This design was run with modified .lib files in place of the original ASAP7 PDK's. Gate delays, capacitances and power were changed (see the excerpt below), so these are not the results of the original ASAP7. The PDK's .lef, .gds and wire RC files are unchanged.

==> config.mk <==
export PLATFORM = asap7
export DESIGN_NAME = shift_arbiter
export DESIGN_NICKNAME = d
export VERILOG_FILES = /design/src/rtl/shift_arbiter_pkg.sv /design/src/rtl/shift_core.sv /design/src/rtl/shift_arbiter.sv
export SDC_FILE = /design/constraint.sdc
export NUM_CORES = 1
export LEC_CHECK = 0
export BUFFER_PORTS_ARGS = -buffer_cell BUFx2_ASAP7_75t_R
export CAP_MARGIN = 20
export CORE_UTILIZATION = 59
export CORNER = WC
export DETAILED_ROUTE_END_ITERATION = 12
export GPL_TIMING_DRIVEN = 0
export HOLD_SLACK_MARGIN = 2.0
export PLACE_DENSITY = 0.95
export SYNTH_ARGS = -nofsm -noshare
export SYNTH_HDL_FRONTEND = slang
export SYNTH_HIERARCHICAL = 1
export SYNTH_MINIMUM_KEEP_SIZE = 0
export SYNTH_SLANG_ARGS = --single-unit
export WC_NLDM_LIB_FILES = /design/modified/asap7sc7p5t_AO_RVT_SS_nldm_211120.lib /design/modified/asap7sc7p5t_INVBUF_RVT_SS_nldm_220122.lib /design/modified/asap7sc7p5t_OA_RVT_SS_nldm_211120.lib /design/modified/asap7sc7p5t_SIMPLE_RVT_SS_nldm_211120.lib /design/modified/asap7sc7p5t_SEQ_RVT_SS_nldm_220123.lib
==> constraint.sdc <==
# times in ps, capacitances in fF
create_clock -name clock -period 800 [get_ports clock]
set_input_delay 40 -clock clock [delete_from_list [all_inputs] [get_ports clock]]
set_output_delay 40 -clock clock [all_outputs]
set_load 5 [all_outputs]
==> src/rtl/shift_arbiter_pkg.sv <==
// Shared definitions for the shift arbiter: operation encodings, FSM state
// encodings and the derived-width helpers used by the top and by shift_core.
package shift_arbiter_pkg;

    // Operation encodings carried on req_type
    typedef enum logic [1:0] {
        SH_LL = 2'b00,   // shift left, zero fill
        SH_LR = 2'b01,   // shift right (logical), zero fill
        SH_RL = 2'b10,   // rotate left
        SH_RR = 2'b11    // rotate right
    } shift_type_t;

    // Arbiter FSM states
    typedef enum logic [1:0] {
        ST_IDLE = 2'b00,
        ST_EXEC = 2'b01,
        ST_RESP = 2'b10
    } state_t;

    // Shift-amount width for a W-bit datapath (at least one bit)
    function automatic int shift_width(input int w);
        return (w > 1) ? $clog2(w) : 1;
    endfunction

    // Requester-index width for NREQ requesters (at least one bit)
    function automatic int id_width(input int n);
        return (n > 1) ? $clog2(n) : 1;
    endfunction

endpackage

==> src/rtl/shift_core.sv <==
// Purely combinational W-bit shift/rotate unit shared by all requesters.
// Rotates use a doubled operand so that a rotate by zero is the operand itself
// and never mixes in a full W-bit shift.
module shift_core
    import shift_arbiter_pkg::*;
#(
    parameter  int W  = 8,
    localparam int SW = shift_width(W)
) (
    input  logic [W-1:0]  data,
    input  logic [SW-1:0] shift,
    input  shift_type_t   kind,
    output logic [W-1:0]  result
);

    // Select the operation; shifts zero-fill, rotates wrap modulo W
    always_comb begin
        result = data;
        case (kind)
            SH_LL:   result = data << shift;
            SH_LR:   result = data >> shift;
            SH_RL:   result = W'(({data, data} << shift) >> W);
            SH_RR:   result = W'({data, data} >> shift);
            default: result = data;
        endcase
    end

endmodule

==> src/rtl/shift_arbiter.sv <==
// Shares one shift_core between NREQ requesters.
// IDLE grants one pending requester (req_ready is a same-cycle one-hot strobe)
// and captures its operands; EXEC registers the core result; RESP holds the
// tagged result on a valid/ready channel until accepted.
// Handshake: a response transfers on a rising edge where resp_valid and
// resp_ready are both high; resp_data/resp_id are stable while resp_valid is
// high and not yet accepted.
// Build option: define SHIFT_ARB_RR_EN for round-robin arbitration (search
// starts at a pointer that moves past each winner); otherwise fixed priority,
// lowest index wins, and no pointer register exists.
module shift_arbiter
    import shift_arbiter_pkg::*;
#(
    parameter  int W    = 8,
    parameter  int NREQ = 4,
    localparam int SW   = shift_width(W),
    localparam int IDW  = id_width(NREQ)
) (
    input  logic              clock,
    input  logic              reset_n,
    input  logic [NREQ-1:0]   req_valid,
    output logic [NREQ-1:0]   req_ready,
    input  logic [NREQ*W-1:0] req_data,
    input  logic [NREQ*SW-1:0] req_shift,
    input  logic [NREQ*2-1:0] req_type,
    output logic              resp_valid,
    input  logic              resp_ready,
    output logic [W-1:0]      resp_data,
    output logic [IDW-1:0]    resp_id,
    output logic              busy
);

    state_t          state;

    // Registered copy of the winner's request
    logic [W-1:0]    op_data;
    logic [SW-1:0]   op_shift;
    shift_type_t     op_kind;
    logic [IDW-1:0]  op_id;

    // Arbitration results for the current cycle
    logic            grant_any;
    logic [IDW-1:0]  grant_idx;
    logic [NREQ-1:0] grant_vec;
    logic [W-1:0]    sel_data;
    logic [SW-1:0]   sel_shift;
    shift_type_t     sel_kind;

    logic [W-1:0]    core_result;

`ifdef SHIFT_ARB_RR_EN
    logic [IDW-1:0]  rr_ptr;
`endif

    // Pick the winner: scan from the search start, the closest pending index wins
    always_comb begin
        int start;
        int cand;
        grant_any = 1'b0;
        grant_idx = '0;
        grant_vec = '0;
        sel_data  = '0;
        sel_shift = '0;
        sel_kind  = SH_LL;
`ifdef SHIFT_ARB_RR_EN
        start = int'(rr_ptr);
`else
        start = 0;
`endif
        cand = 0;
        // Descending scan so the last hit (smallest offset) takes precedence
        for (int k = NREQ - 1; k >= 0; k--) begin
            cand = start + k;
            if (cand >= NREQ) begin
                cand = cand - NREQ;
            end
            if (req_valid[cand]) begin
                grant_any       = 1'b1;
                grant_idx       = IDW'(cand);
                grant_vec       = '0;
                grant_vec[cand] = 1'b1;
                sel_data        = req_data[cand*W +: W];
                sel_shift       = req_shift[cand*SW +: SW];
                sel_kind        = shift_type_t'(req_type[cand*2 +: 2]);
            end
        end
    end

    // Grant strobe only in IDLE, and forced low while reset is asserted
    assign req_ready = (reset_n && (state == ST_IDLE)) ? grant_vec : '0;
    assign busy      = (state != ST_IDLE);

    // The single shared shifter, fed only from the captured operands
    shift_core #(
        .W (W)
    ) u_core (
        .data   (op_data),
        .shift  (op_shift),
        .kind   (op_kind),
        .result (core_result)
    );

    // Control FSM with operand capture, result register and arbitration pointer
    always_ff @(posedge clock or negedge reset_n) begin
        if (!reset_n) begin
            state      <= ST_IDLE;
            op_data    <= '0;
            op_shift   <= '0;
            op_kind    <= SH_LL;
            op_id      <= '0;
            resp_valid <= 1'b0;
            resp_data  <= '0;
            resp_id    <= '0;
`ifdef SHIFT_ARB_RR_EN
            rr_ptr     <= '0;
`endif
        end else begin
            case (state)
                ST_IDLE: begin
                    if (grant_any) begin
                        op_data  <= sel_data;
                        op_shift <= sel_shift;
                        op_kind  <= sel_kind;
                        op_id    <= grant_idx;
                        state    <= ST_EXEC;
`ifdef SHIFT_ARB_RR_EN
                        rr_ptr   <= (grant_idx == IDW'(NREQ - 1)) ? '0 : grant_idx + 1'b1;
`endif
                    end
                end
                ST_EXEC: begin
                    resp_data  <= core_result;
                    resp_id    <= op_id;
                    resp_valid <= 1'b1;
                    state      <= ST_RESP;
                end
                ST_RESP: begin
                    if (resp_ready) begin
                        resp_valid <= 1'b0;
                        state      <= ST_IDLE;
                    end
                end
                default: begin
                    resp_valid <= 1'b0;
                    state      <= ST_IDLE;
                end
            endcase
        end
    end

endmodule

==> asap7_excerpts/config.mk <==
# Excerpt of asap7/config.mk
# A value set with ?= is a default, which the design's own settings replace.
export DONT_USE_CELLS          = *x1p*_ASAP7* *xp*_ASAP7*
export DONT_USE_CELLS          += SDF* ICG*
export IO_PLACER_H             ?= M4
export IO_PLACER_V             ?= M5
export PLACE_DENSITY ?= 0.60
export MIN_ROUTING_LAYER       ?= M2
export MIN_CLK_ROUTING_LAYER   ?= M4
export MAX_ROUTING_LAYER       ?= M7
==> asap7_excerpts/tech.lef <==
# Excerpt of asap7/lef/asap7_tech_1x_201209.lef
LAYER M1
  TYPE ROUTING ;
  DIRECTION VERTICAL ;
  PITCH 0.036 ;
  WIDTH 0.018 ;
END M1
LAYER M2
  TYPE ROUTING ;
  DIRECTION HORIZONTAL ;
  WIDTH 0.018 ;
  PITCH 0.045 0.036 ;
END M2
LAYER M3
  TYPE ROUTING ;
  DIRECTION VERTICAL ;
  PITCH 0.036 ;
  WIDTH 0.018 ;
END M3
LAYER M4
  TYPE ROUTING ;
  DIRECTION HORIZONTAL ;
  PITCH 0.048 ;
  WIDTH 0.024 ;
END M4
LAYER M5
  TYPE ROUTING ;
  DIRECTION VERTICAL ;
  PITCH 0.048 ;
  WIDTH 0.024 ;
END M5
LAYER M6
  TYPE ROUTING ;
  DIRECTION HORIZONTAL ;
  PITCH 0.064 ;
  WIDTH 0.032 ;
END M6
LAYER M7
  TYPE ROUTING ;
  DIRECTION VERTICAL ;
  PITCH 0.064 ;
  WIDTH 0.032 ;
  TYPE ROUTING ;
  DIRECTION VERTICAL ;
END M7
# Excerpt of asap7/lef/asap7sc7p5t_28_R_1x_220121a.lef
SITE asap7sc7p5t
  CLASS CORE ;
  SIZE 0.054 BY 0.270 ;
END asap7sc7p5t
==> asap7_excerpts/setRC.tcl <==
# Excerpt of asap7/setRC.tcl
# Resistance in kohm and capacitance in fF, per um of wire. Final timing uses extracted values instead.
set_layer_rc -layer M2 -resistance 4.62311E-02 -capacitance 1.84542E-01
set_layer_rc -layer M3 -resistance 3.63251E-02 -capacitance 1.53955E-01
set_layer_rc -layer M4 -resistance 2.03083E-02 -capacitance 1.89434E-01
set_layer_rc -layer M5 -resistance 1.93005E-02 -capacitance 1.71593E-01
set_layer_rc -layer M6 -resistance 1.18619E-02 -capacitance 1.76146E-01
set_layer_rc -layer M7 -resistance 1.25311E-02 -capacitance 1.47030E-01
set_wire_rc -signal -resistance 3.23151E-02 -capacitance 1.73323E-01
set_wire_rc -clock -resistance 5.13971E-02 -capacitance 1.44549E-01
==> asap7_excerpts/modified/cells.lib <==
/* modified .lib (not the original values) */
/* Excerpt of the modified library that the flow read. It holds, for a selection of cell families,
   the type with the most total area after synthesis. Some cells of the worst setup path after
   layout are included. Some of that path's arcs have their delay table, with only the index points
   near the path's slews and loads. Of an arc's conditions, only those that set its delay on the
   path are kept. Further tables are examples, with their first few index points only. Units and
   nominal conditions, the same in each file, are given once. Other cells, attributes and tables are
   omitted. */
/* /design/modified/asap7sc7p5t_AO_RVT_SS_nldm_211120.lib (modified) */
library (asap7sc7p5t_AO_RVT_SS_nldm_211120) {
  delay_model : table_lookup;
  capacitive_load_unit (1,ff);
  leakage_power_unit : "1pW";
  time_unit : "1ps";
  voltage_unit : "1V";
  nom_voltage : 0.63;
  lu_table_template (delay_template_7x7_x1) {
    variable_1 : input_net_transition;
    variable_2 : total_output_net_capacitance;
  }
  power_lut_template (power_template_7x7_x1) {
    variable_1 : input_transition_time;
    variable_2 : total_output_net_capacitance;
  }
  cell (AO21x1_ASAP7_75t_R) {
    area : 0.08748;
    leakage_power () {
      value : 1436.01;
    }
    pin (Y) {
      direction : output;
      function : "(A1 * A2) + (B)";
      max_capacitance : 46.08;
      timing () {
        related_pin : "B";
        timing_sense : positive_unate;
        timing_type : combinational;
        when : "(!A1 * A2)";
        cell_rise (delay_template_7x7_x1) {
          index_1 ("20, 40");
          index_2 ("0.72, 1.44, 2.88");
          values ( \
            "23.5034, 28.1312, 37.0258", \
            "28.8362, 33.5297, 42.4344" \
          );
        }
      }
      internal_power () {
        related_pin : "B";
        when : "(!A1 * !A2)";
        rise_power (power_template_7x7_x1) {
          index_1 ("5, 10, 20");
          index_2 ("0.72, 1.44, 2.88");
          values ( \
            "0.0999066, 0.103184, 0.105689", \
            "0.0970126, 0.100417, 0.103158", \
            "0.0916917, 0.0947038, 0.0981144" \
          );
        }
      }
    }
    pin (A1) {
      direction : input;
      capacitance : 0.637987;
      rise_capacitance : 0.637987;
      fall_capacitance : 0.628754;
    }
    pin (A2) {
      direction : input;
      capacitance : 0.655032;
      rise_capacitance : 0.654737;
      fall_capacitance : 0.655032;
    }
    pin (B) {
      direction : input;
      capacitance : 0.656135;
      rise_capacitance : 0.651423;
      fall_capacitance : 0.656135;
    }
  }
}
/* /design/modified/asap7sc7p5t_INVBUF_RVT_SS_nldm_220122.lib (modified) */
library (asap7sc7p5t_INVBUF_RVT_SS_nldm_211120) {
  lu_table_template (delay_template_7x7_x1) {
    variable_1 : input_net_transition;
    variable_2 : total_output_net_capacitance;
  }
  cell (BUFx2_ASAP7_75t_R) {
    area : 0.0729;
    leakage_power () {
      value : 1244.69;
    }
    pin (Y) {
      direction : output;
      function : "A";
      max_capacitance : 92.16;
    }
    pin (A) {
      direction : input;
      capacitance : 0.56728;
      rise_capacitance : 0.56728;
      fall_capacitance : 0.56714;
    }
  }
  cell (BUFx3_ASAP7_75t_R) {
    area : 0.08748;
    pin (Y) {
      direction : output;
      function : "A";
      max_capacitance : 92.16;
      timing () {
        related_pin : "A";
        timing_sense : positive_unate;
        timing_type : combinational;
        cell_rise (delay_template_7x7_x1) {
          index_1 ("10, 20, 40, 80");
          index_2 ("2.88, 5.76, 11.52");
          values ( \
            "21.715, 27.0782, 37.2006", \
            "24.7017, 30.0575, 40.1764", \
            "30.1005, 35.4322, 45.5439", \
            "37.9866, 43.4592, 53.6482" \
          );
        }
      }
    }
    pin (A) {
      direction : input;
      capacitance : 0.658232;
      rise_capacitance : 0.658175;
      fall_capacitance : 0.658232;
    }
  }
  cell (INVx1_ASAP7_75t_R) {
    area : 0.04374;
    leakage_power () {
      value : 360.651;
    }
    pin (Y) {
      direction : output;
      function : "!A";
      max_capacitance : 46.08;
      timing () {
        related_pin : "A";
        timing_sense : negative_unate;
        timing_type : combinational;
        cell_rise (delay_template_7x7_x1) {
          index_1 ("40, 80");
          index_2 ("1.44, 2.88");
          values ( \
            "22.2657, 30.6318", \
            "29.8812, 41.4369" \
          );
        }
      }
    }
    pin (A) {
      direction : input;
      capacitance : 0.538252;
      rise_capacitance : 0.538252;
      fall_capacitance : 0.537644;
    }
  }
}
/* /design/modified/asap7sc7p5t_OA_RVT_SS_nldm_211120.lib (modified) */
library (asap7sc7p5t_OA_RVT_SS_nldm_211120) {
  lu_table_template (delay_template_7x7_x1) {
    variable_1 : input_net_transition;
    variable_2 : total_output_net_capacitance;
  }
  power_lut_template (power_template_7x7_x1) {
    variable_1 : input_transition_time;
    variable_2 : total_output_net_capacitance;
  }
  cell (OA22x2_ASAP7_75t_R) {
    area : 0.1458;
    leakage_power () {
      value : 2249.16;
    }
    pin (Y) {
      direction : output;
      function : "(A1 * B1) + (A1 * B2) + (A2 * B1) + (A2 * B2)";
      max_capacitance : 92.16;
      timing () {
        related_pin : "B1";
        timing_sense : positive_unate;
        timing_type : combinational;
        when : "(A1 * !A2 * !B2)";
        cell_fall (delay_template_7x7_x1) {
          index_1 ("20, 40, 80");
          index_2 ("1.44, 2.88, 5.76");
          values ( \
            "51.5911, 58.2879, 69.077", \
            "57.5018, 64.1904, 74.9821", \
            "67.7349, 74.6085, 85.5715" \
          );
        }
      }
      internal_power () {
        related_pin : "B2";
        when : "(!A1 * A2 * !B1)";
        rise_power (power_template_7x7_x1) {
          index_1 ("5, 10, 20");
          index_2 ("1.44, 2.88");
          values ( \
            "0.149311, 0.155757", \
            "0.147396, 0.153582", \
            "0.144271, 0.150207" \
          );
        }
      }
    }
    pin (A1) {
      direction : input;
      capacitance : 0.465068;
      rise_capacitance : 0.461273;
      fall_capacitance : 0.465068;
    }
    pin (A2) {
      direction : input;
      capacitance : 0.500166;
      rise_capacitance : 0.500106;
      fall_capacitance : 0.500166;
    }
    pin (B1) {
      direction : input;
      capacitance : 0.42389;
      rise_capacitance : 0.42389;
      fall_capacitance : 0.42353;
    }
    pin (B2) {
      direction : input;
      capacitance : 0.472273;
      rise_capacitance : 0.472273;
      fall_capacitance : 0.46749;
    }
  }
}
/* /design/modified/asap7sc7p5t_SIMPLE_RVT_SS_nldm_211120.lib (modified) */
library (asap7sc7p5t_SIMPLE_RVT_SS_nldm_211120) {
  lu_table_template (delay_template_7x7_x1) {
    variable_1 : input_net_transition;
    variable_2 : total_output_net_capacitance;
  }
  cell (AND3x1_ASAP7_75t_R) {
    area : 0.08748;
    leakage_power () {
      value : 768.978;
    }
    pin (Y) {
      direction : output;
      function : "(A * B * C)";
      max_capacitance : 46.08;
      timing () {
        related_pin : "C";
        timing_sense : positive_unate;
        timing_type : combinational;
        cell_rise (delay_template_7x7_x1) {
          index_1 ("10, 20, 40, 80");
          index_2 ("0.72, 1.44, 2.88");
          values ( \
            "53.424, 62.329, 77.8017", \
            "56.5622, 65.426, 80.8922", \
            "62.263, 71.1613, 86.5958", \
            "71.4852, 80.6328, 96.481" \
          );
        }
      }
    }
    pin (A) {
      direction : input;
      capacitance : 0.658402;
      rise_capacitance : 0.656455;
      fall_capacitance : 0.658402;
    }
    pin (B) {
      direction : input;
      capacitance : 0.61336;
      rise_capacitance : 0.61336;
      fall_capacitance : 0.602381;
    }
    pin (C) {
      direction : input;
      capacitance : 0.612412;
      rise_capacitance : 0.612412;
      fall_capacitance : 0.599311;
    }
  }
  cell (NAND2x1_ASAP7_75t_R) {
    area : 0.08748;
    leakage_power () {
      value : 520.149;
    }
    pin (Y) {
      direction : output;
      function : "(!A) + (!B)";
      max_capacitance : 46.08;
      timing () {
        related_pin : "A";
        timing_sense : negative_unate;
        timing_type : combinational;
        cell_fall (delay_template_7x7_x1) {
          index_1 ("10, 20, 40");
          index_2 ("0.72, 1.44, 2.88");
          values ( \
            "12.9948, 16.4793, 23.3456", \
            "15.8573, 19.5548, 26.467", \
            "19.7924, 24.2239, 32.086" \
          );
        }
      }
    }
    pin (A) {
      direction : input;
      capacitance : 1.16537;
      rise_capacitance : 1.16537;
      fall_capacitance : 1.12445;
    }
    pin (B) {
      direction : input;
      capacitance : 1.1648;
      rise_capacitance : 1.16468;
      fall_capacitance : 1.1648;
    }
  }
  cell (NOR2x1_ASAP7_75t_R) {
    area : 0.08748;
    leakage_power () {
      value : 716.841;
    }
    pin (Y) {
      direction : output;
      function : "(!A * !B)";
      max_capacitance : 46.08;
      timing () {
        related_pin : "A";
        timing_sense : negative_unate;
        timing_type : combinational;
        cell_rise (delay_template_7x7_x1) {
          index_1 ("5, 10, 20");
          index_2 ("0.72, 1.44, 2.88");
          values ( \
            "14.0841, 18.7807, 28.0714", \
            "15.7326, 20.464, 29.7929", \
            "18.5862, 23.353, 32.7386" \
          );
        }
      }
    }
    pin (A) {
      direction : input;
      capacitance : 1.24107;
      rise_capacitance : 1.20528;
      fall_capacitance : 1.24107;
    }
    pin (B) {
      direction : input;
      capacitance : 1.26146;
      rise_capacitance : 1.26146;
      fall_capacitance : 1.25919;
    }
  }
  cell (OR2x2_ASAP7_75t_R) {
    area : 0.08748;
    leakage_power () {
      value : 937.43;
    }
    pin (Y) {
      direction : output;
      function : "(A) + (B)";
      max_capacitance : 92.16;
    }
    pin (A) {
      direction : input;
      capacitance : 0.619675;
      rise_capacitance : 0.608682;
      fall_capacitance : 0.619675;
    }
    pin (B) {
      direction : input;
      capacitance : 0.637736;
      rise_capacitance : 0.637736;
      fall_capacitance : 0.636418;
    }
  }
  cell (OR3x1_ASAP7_75t_R) {
    area : 0.08748;
    pin (Y) {
      direction : output;
      function : "(A) + (B) + (C)";
      max_capacitance : 46.08;
      timing () {
        related_pin : "C";
        timing_sense : positive_unate;
        timing_type : combinational;
        cell_fall (delay_template_7x7_x1) {
          index_1 ("10, 20, 40, 80");
          index_2 ("0.72, 1.44");
          values ( \
            "42.5119, 47.8202", \
            "44.4382, 49.7384", \
            "47.963, 53.2569", \
            "53.6271, 59.128" \
          );
        }
      }
    }
    pin (A) {
      direction : input;
      capacitance : 0.719424;
      rise_capacitance : 0.719424;
      fall_capacitance : 0.718455;
    }
    pin (B) {
      direction : input;
      capacitance : 0.669283;
      rise_capacitance : 0.660645;
      fall_capacitance : 0.669283;
    }
    pin (C) {
      direction : input;
      capacitance : 0.669965;
      rise_capacitance : 0.658262;
      fall_capacitance : 0.669965;
    }
  }
  cell (TIEHIx1_ASAP7_75t_R) {
    area : 0.04374;
    leakage_power () {
      value : 0.654542;
    }
    pin (H) {
      direction : output;
      function : "1";
    }
  }
}
/* /design/modified/asap7sc7p5t_SEQ_RVT_SS_nldm_220123.lib (modified) */
library (asap7sc7p5t_SEQ_RVT_SS_nldm_220123) {
  lu_table_template (delay_template_7x7) {
    variable_1 : input_net_transition;
    variable_2 : total_output_net_capacitance;
  }
  power_lut_template (passive_power_template_7x1) {
    variable_1 : input_transition_time;
  }
  cell (DFFASRHQNx1_ASAP7_75t_R) {
    area : 0.37908;
    leakage_power () {
      value : 3203.51;
    }
    pin (QN) {
      direction : output;
      function : "IQN";
      max_capacitance : 46.08;
      timing () {
        related_pin : "CLK";
        timing_sense : non_unate;
        timing_type : rising_edge;
        cell_fall (delay_template_7x7) {
          index_1 ("40, 80, 160");
          index_2 ("0.72, 1.44");
          values ( \
            "141.96, 156.265", \
            "158.814, 173.175", \
            "182.804, 197.142" \
          );
        }
      }
    }
    pin (CLK) {
      direction : input;
      capacitance : 0.533798;
      rise_capacitance : 0.533798;
      fall_capacitance : 0.533077;
      internal_power () {
        when : "(!D * !RESETN * !SETN * !QN)";
        rise_power (passive_power_template_7x1) {
          index_1 ("5, 10");
          values ( \
            "0.288684, 0.286547" \
          );
        }
      }
    }
    pin (D) {
      direction : input;
      capacitance : 0.649208;
      rise_capacitance : 0.649208;
      fall_capacitance : 0.641682;
    }
    pin (RESETN) {
      direction : input;
      capacitance : 0.865951;
      rise_capacitance : 0.865951;
      fall_capacitance : 0.862311;
    }
    pin (SETN) {
      direction : input;
      capacitance : 1.26248;
      rise_capacitance : 1.26248;
      fall_capacitance : 1.26186;
    }
    ff (IQN,IQNN) {
      clear : "!SETN";
      clocked_on : "CLK";
      next_state : "!D";
      preset : "!RESETN";
    }
  }
}
(results with the modified .lib)
# ---- Word level (Yosys, flattened, before mapping)
# Index checks and enable logic that the tools add are counted.
dict set report word_totals {
  reg_bits 28
  in_bits 59
  output_inout_bits 16
}
dict set report op_classes {
  n_bitwise 1
  n_eq_ne 7
  reduce_logical 7
  n_shift 4
  mux 31
}
# op n
set op_table {}
lappend op_table {{8-bit two-way mux} 4}
lappend op_table {{8-bit case mux with 4 select lines} 1}
lappend op_table {{2-bit two-way mux} 10}
lappend op_table {{4-bit two-way mux} 5}
lappend op_table {{16-bit by 3-bit << shifter with 16-bit output} 1}
lappend op_table {{16-bit by 3-bit >> shifter with 8-bit output} 1}
lappend op_table {{3-bit two-way mux} 4}
lappend op_table {{8-bit by 3-bit << shifter with 8-bit output} 1}
lappend op_table {{8-bit by 3-bit >> shifter with 8-bit output} 1}
lappend op_table {{2-bit == test (second input constant)} 3}
lappend op_table {{2-bit case mux with 3 select lines} 1}
lappend op_table {{2-bit AND reduction} 3}
lappend op_table {{1-bit two-way mux} 5}
lappend op_table {{2-bit by 1-bit == test with 1-bit output (second input constant)} 2}
lappend op_table {{2-bit zero test} 2}
lappend op_table {{2-bit != test (second input constant)} 2}
lappend op_table {{1-bit case mux with 3 select lines} 1}
lappend op_table {{2-bit nonzero test} 1}
lappend op_table {{1-bit logical AND} 1}
lappend op_table {{1-bit inverter} 1}

# ---- Longest topological paths before layout
dict set report depth {
  word_depth 6
  mapped_depth 10
}

# ---- Cells and area by module
# Netlist, hierarchy kept.
# module area_each_um2 seq_area_each_um2 cells_per_inst instances
set by_module_without_submodules {}
lappend by_module_without_submodules {shift_arbiter 23.955 10.614 175 1}
lappend by_module_without_submodules {shift_core 12.422 0.000 122 1}

# ---- Worst setup path after synthesis
# OpenSTA, ideal clock, no wires.
dict set report synth_timing {
  kind {reg-to-reg}
  startpoint {register op_shift[0]}
  endpoint {register resp_data[6]}
  arrival_ps 487.1
  required_time_ps 746.3
  slack_ps 259.2
  path_buffers 2
  path_stages_with_launch 11
  path_cell_list {DFFASRHQNx1 -> INVx1 -> BUFx6f -> BUFx3 -> NAND2x1 -> OA22x2 -> OR3x1 -> OA211x2 -> AOI21x1 -> AND3x1 -> AO21x1}
}
dict set report synth_between {
  elab_chain_cells 2
}
# element line_no
set synth_lines {}
lappend synth_lines {{from (decl)} shift_arbiter.sv:37} ;# logic [SW-1:0] op_shift;
lappend synth_lines {{from (signal assigned)} shift_arbiter.sv:122} ;# op_shift <= sel_shift;
lappend synth_lines {{16-bit by 3-bit >> shifter with 8-bit output, or another cell as far along} shift_core.sv:23} ;# SH_RR: result = W'({data, data} >> shift);
lappend synth_lines {{8-bit case mux with 4 select lines (*)} shift_core.sv:19} ;# case (kind)
lappend synth_lines {{net core_result[6]} shift_arbiter.sv:49} ;# logic [W-1:0] core_result;
lappend synth_lines {{to (signal assigned)} shift_arbiter.sv:132} ;# resp_data <= core_result;
lappend synth_lines {{to (decl)} shift_arbiter.sv:28} ;# output logic [W-1:0] resp_data,
# Mark *: on every way through the listed nets, which the timed path passes. The rest lies on a longest branch.
# A chain may end at the register's enable or synchronous reset.

# ---- Final worst setup path
# Ends and elaborated chain as after synthesis.

# ---- The excerpt's cells in the synthesized netlist
# lib_cell n area_um2
set synth_cells_by_type {}
lappend synth_cells_by_type {DFFASRHQNx1 28 10.614}
lappend synth_cells_by_type {AO21x1 46 4.024}
lappend synth_cells_by_type {OA22x2 27 3.937}
lappend synth_cells_by_type {AND3x1 25 2.187}
lappend synth_cells_by_type {INVx1 40 1.750}
lappend synth_cells_by_type {BUFx2 13 0.948}
lappend synth_cells_by_type {NAND2x1 10 0.875}
lappend synth_cells_by_type {OR2x2 10 0.875}
lappend synth_cells_by_type {OR3x1 8 0.700}
lappend synth_cells_by_type {BUFx3 5 0.437}
lappend synth_cells_by_type {NOR2x1 3 0.262}
lappend synth_cells_by_type {TIEHIx1 1 0.044}
lappend synth_cells_by_type {{types not in the excerpt (24)} 81 9.725}
lappend synth_cells_by_type {total 297 36.377}

# ---- Cell delays on the worst setup path of the routed design
# Extracted parasitics: loads include the wires, and delays are computed at the effective capacitance, not at the whole load.
dict set report layout_path_start {
  kind {reg-to-reg}
  launch_clock_arrival_ps 64.5
}
# lib_cell arc edges input_wire_delay_ps in_slew_ps fanout load_cap_fF arc_delay_ps t_out_ps
set layout_path_arcs {}
lappend layout_path_arcs {DFFASRHQNx1 {CLK -> QN} {rise -> fall} 0.0 67.8 1 0.59 151.1 215.6}
lappend layout_path_arcs {INVx1 {A -> Y} {fall -> rise} 0.0 49.8 2 2.11 28.2 243.9}
lappend layout_path_arcs {BUFx6f {A -> Y} {rise -> rise} 0.3 35.7 10 9.03 30.4 274.6}
lappend layout_path_arcs {BUFx3 {A -> Y} {rise -> rise} 1.8 24.1 10 6.86 32.7 309.0}
lappend layout_path_arcs {NAND2x1 {A -> Y} {rise -> fall} 0.9 32.2 2 1.34 21.7 331.7}
lappend layout_path_arcs {OA22x2 {B1 -> Y} {fall -> fall} 0.2 37.0 2 1.43 56.5 388.4}
lappend layout_path_arcs {OR3x1 {C -> Y} {fall -> fall} 0.1 22.1 2 1.16 48.0 436.5}
lappend layout_path_arcs {OA211x2 {C -> Y} {fall -> fall} 0.1 22.4 1 1.22 71.6 508.2}
lappend layout_path_arcs {AOI21x1 {A2 -> Y} {fall -> rise} 0.1 27.2 1 0.90 20.2 528.5}
lappend layout_path_arcs {AND3x1 {C -> Y} {rise -> rise} 0.1 26.7 1 0.79 59.3 587.9}
lappend layout_path_arcs {AO21x1 {B -> Y} {rise -> rise} 0.1 32.4 1 0.77 27.2 615.2}
dict set report layout_capture {
  arrival_ps 615.2
  required_time_ps 830.8
  slack_ps 215.6
}

(results with the modified .lib)
==> results_dict.tcl <==
set metrics [dict create \
    status "finished clean" \
    cp_slowest_stage_delay_ps 151 \
    portBuffers 72 \
    cts_inserted_buffers 3 \
    start_kind "flop" \
    nNetsFinal 464 \
    yosys.cell_types.count 36 \
    vias 3180 \
    cts.sinks 28 \
    ff_latch_area_um2 10.61 \
    reg2reg_depth 10 \
    fin_tns_setup_ps 0 \
    drive_gt1_share_pct 47.03 \
    reg2reg_to "resp_data[6]" \
    period_minus_slack_ps 584.4 \
    holdCritPathClass "in -> async" \
    p_leak_nw 315.0 \
    syn_to_final_growth_pct 23.89 \
    grt-ovfl-total 0 \
    cts_resized 0 \
    path_cells "INVx1 > BUFx6f > BUFx3 > NAND2x1 > OA22x2 > OR3x1 > OA211x2 > AOI21x1 > AND3x1 > AO21x1" \
    rows 28 \
    synthFlopType "DFFASRHQNx1" \
    drt-pass1-iter-count 4 \
    wl_um 836 \
    dieHeight_um 9.852 \
    yosysWarnings 33 \
    io_pins 75 \
    initial_core_util_pct 61.88 \
    hold_viol_final 0 \
    synth.area.top_cells "DFFASRHQNx1 29%, AO21x1 11%, OA22x2 11%" \
    worst_slew_pin_slew_ps 184.2 \
    synth-async-reset-ratio_pct 100.0 \
    yosys.area.top_type "DFFASRHQNx1" \
    cts-root-buf "BUFx2" \
    fillCellCount 296 \
    yosysMostFrequentCell "AO21x1" \
    antenna_cells 0 \
    cts_tree "built" \
    wl_m4_um 102 \
    rr_startpoint "op_shift[0]" \
    drv_slew 0 \
    gp_congestion 0.5419 \
    power.density_mw_per_mm2 8060 \
    power.total_mw 0.3632 \
    clk_pin_slew_worst_paths_ps 68 \
    synth-seq-cells 28 \
    slowest_stage "DFFASRHQNx1" \
    synth_common_cells "46 x AO21x1, 40 x INVx1, 28 x DFFASRHQNx1, 27 x OA22x2, 25 x AND3x1" \
    grt_max_degree 29 \
    dieArea_um2 97.06 \
    routed.top_layer "M5" \
    grt_pass1_wl_um 1345 \
    irDropWorstVdd_mv 2.453 \
    post-route-util_pct 76.66 \
    drc 0 \
    synth_area_um2 36.38 \
    crit_path_end_kind "flop" \
    crit_cells 10 \
    dieWidth_um 9.852 \
    m2_length_um 262 \
    syn_area_per_cell_um2 0.1225 \
    timing.fmax_mhz 1711 \
    synth_top_area_share_pct 29.18 \
    first_global_vias 3080 \
    finalSetupViolCount 0 \
    path_class "reg -> reg" \
    cp.required_ps 831 \
    hpwl_um 679.4 \
    crit_arrival_ps 615 \
    cp_max_fo 10 \
    drv_cap 0 \
    grt_setup_unrepaired "false" \
    finalClockSkew_ps 9.075 \
    grtUsageTotal_pct 10.36 \
    yosysSeqAreaShare_pct 29.18 \
    synthCells 297 \
    relSlewSlack_pct 42.42 \
    crit_family "compound AO/OA/AOI/OAI gates" \
    final_area_um2 45.07 \
    post-route-period-util_pct 73.05 \
    dr_wl_m3_um 427 \
    drtIter0Drc 64 \
    post_drt_wl_per_cell_um 1.817 \
    core-area_um2 58.79 \
    clk_latency_ps 66 \
    multiInputGateArea_um2 21.46 \
    r2r_setup_slack_ps 216 \
    ant_nets 0 \
    worst-path-buf-inv 3 \
    placed_area_um2 44.44 \
    htreeDepth 1 \
    clockBufferDepth 2 \
    via_per_inst 6.913 \
]
## kinds of logic (layout without fill, tap and decap cells)
| logic type | after synthesis | after routing | share of synthesized area (%) |
|---|---|---|---|
| flip-flops | 28 | 28 | 29.18 |
| AO/OA/AOI/OAI | 127 | 127 | 39.84 |
| AND/OR/NAND/NOR | 75 | 75 | 19.16 |
| other | 1 | 28 | 0.1202 |
| buffers and inverters | 66 | 146 | 11.70 |
## registers in the layout (all words and copies together), names as in the netlist
name,flops
op_kind,2
resp_id,2
resp_valid,1
state,2
op_data,8
op_id,2
op_shift,3
resp_data,8
## placed cells by master, fill, tap and decap left out, types with 2 or more instances in the layout
cell,n
NOR2x1,3
OR3x1,8
OA22x2,27
TIEHIx1,28
AOI211x1,2
OR2x2,10
AND3x1,25
BUFx3,5
OAI21x1,3
OA21x2,16
AOI21x1,6
NAND2x1,10
AO221x1,5
AO21x1,46
OA211x2,16
BUFx2,92
DFFASRHQNx1,28
INVx1,40
AND4x1,3
OAI22x1,2
AND2x2,9
BUFx6f,5
## where the power goes
part	internal [mW]	total, mW	switching, mW
clock network	0.00401	0.0150	0.0110
registers	0.0785	0.0845	0.00595
logic	0.132	0.264	0.131
## worst min-delay path, delay by kind of cell
kind	cells	cell delay, ps
buf+inv	3	122
## cell type report
class / instances / area share [%]
multi-input cells: 202 / 47.62
flip-flops and latches: 28 / 23.55
clock buffers: 4 / 0.7441
well taps: 56 / 3.623
repair buffers: 76 / 12.29
tie cells: 28 / 2.718
inverters: 42 / 4.173
plain buffers: 24 / 5.273
## routing by layer
layer	global-route usage, %	vias up
M1	-	1245
M2	20.58	1654
M3	22.18	233
M4	3.870	48
M5	3.599	0
M6	0	0
M7	0	-
## stage by stage
step	setup WS [ps]	std cells	hold slack (ps)
floorplan	259.2	324	-3.219
global route	207.4	460	6.595
CTS	221.5	460	5.967
global placement	240.5	452	57.23
detailed placement	235.7	452	57.70
finish	215.6	460	1.718
## timing repair
item	CTS	global route
setup buffers	0	0
hold buffers	4	0
endpoints found under the hold margin	30	0
## worst max-delay path by stage
| stage | startpoint | end | slack (ps) |
|---|---|---|---|
| 3_3_place_gp | op_shift[1] | resp_data[6] | 240 |
| 4_1_cts | op_shift[0] | resp_data[6] | 222 |
| 6_report | op_shift[0] | resp_data[6] | 216 |
| 2_1_floorplan | op_shift[0] | resp_data[6] | 259 |
| 3_5_place_dp | op_shift[0] | resp_data[6] | 236 |
| 5_1_grt | op_shift[0] | resp_data[6] | 207 |
Power figures use the tool's default switching activity.
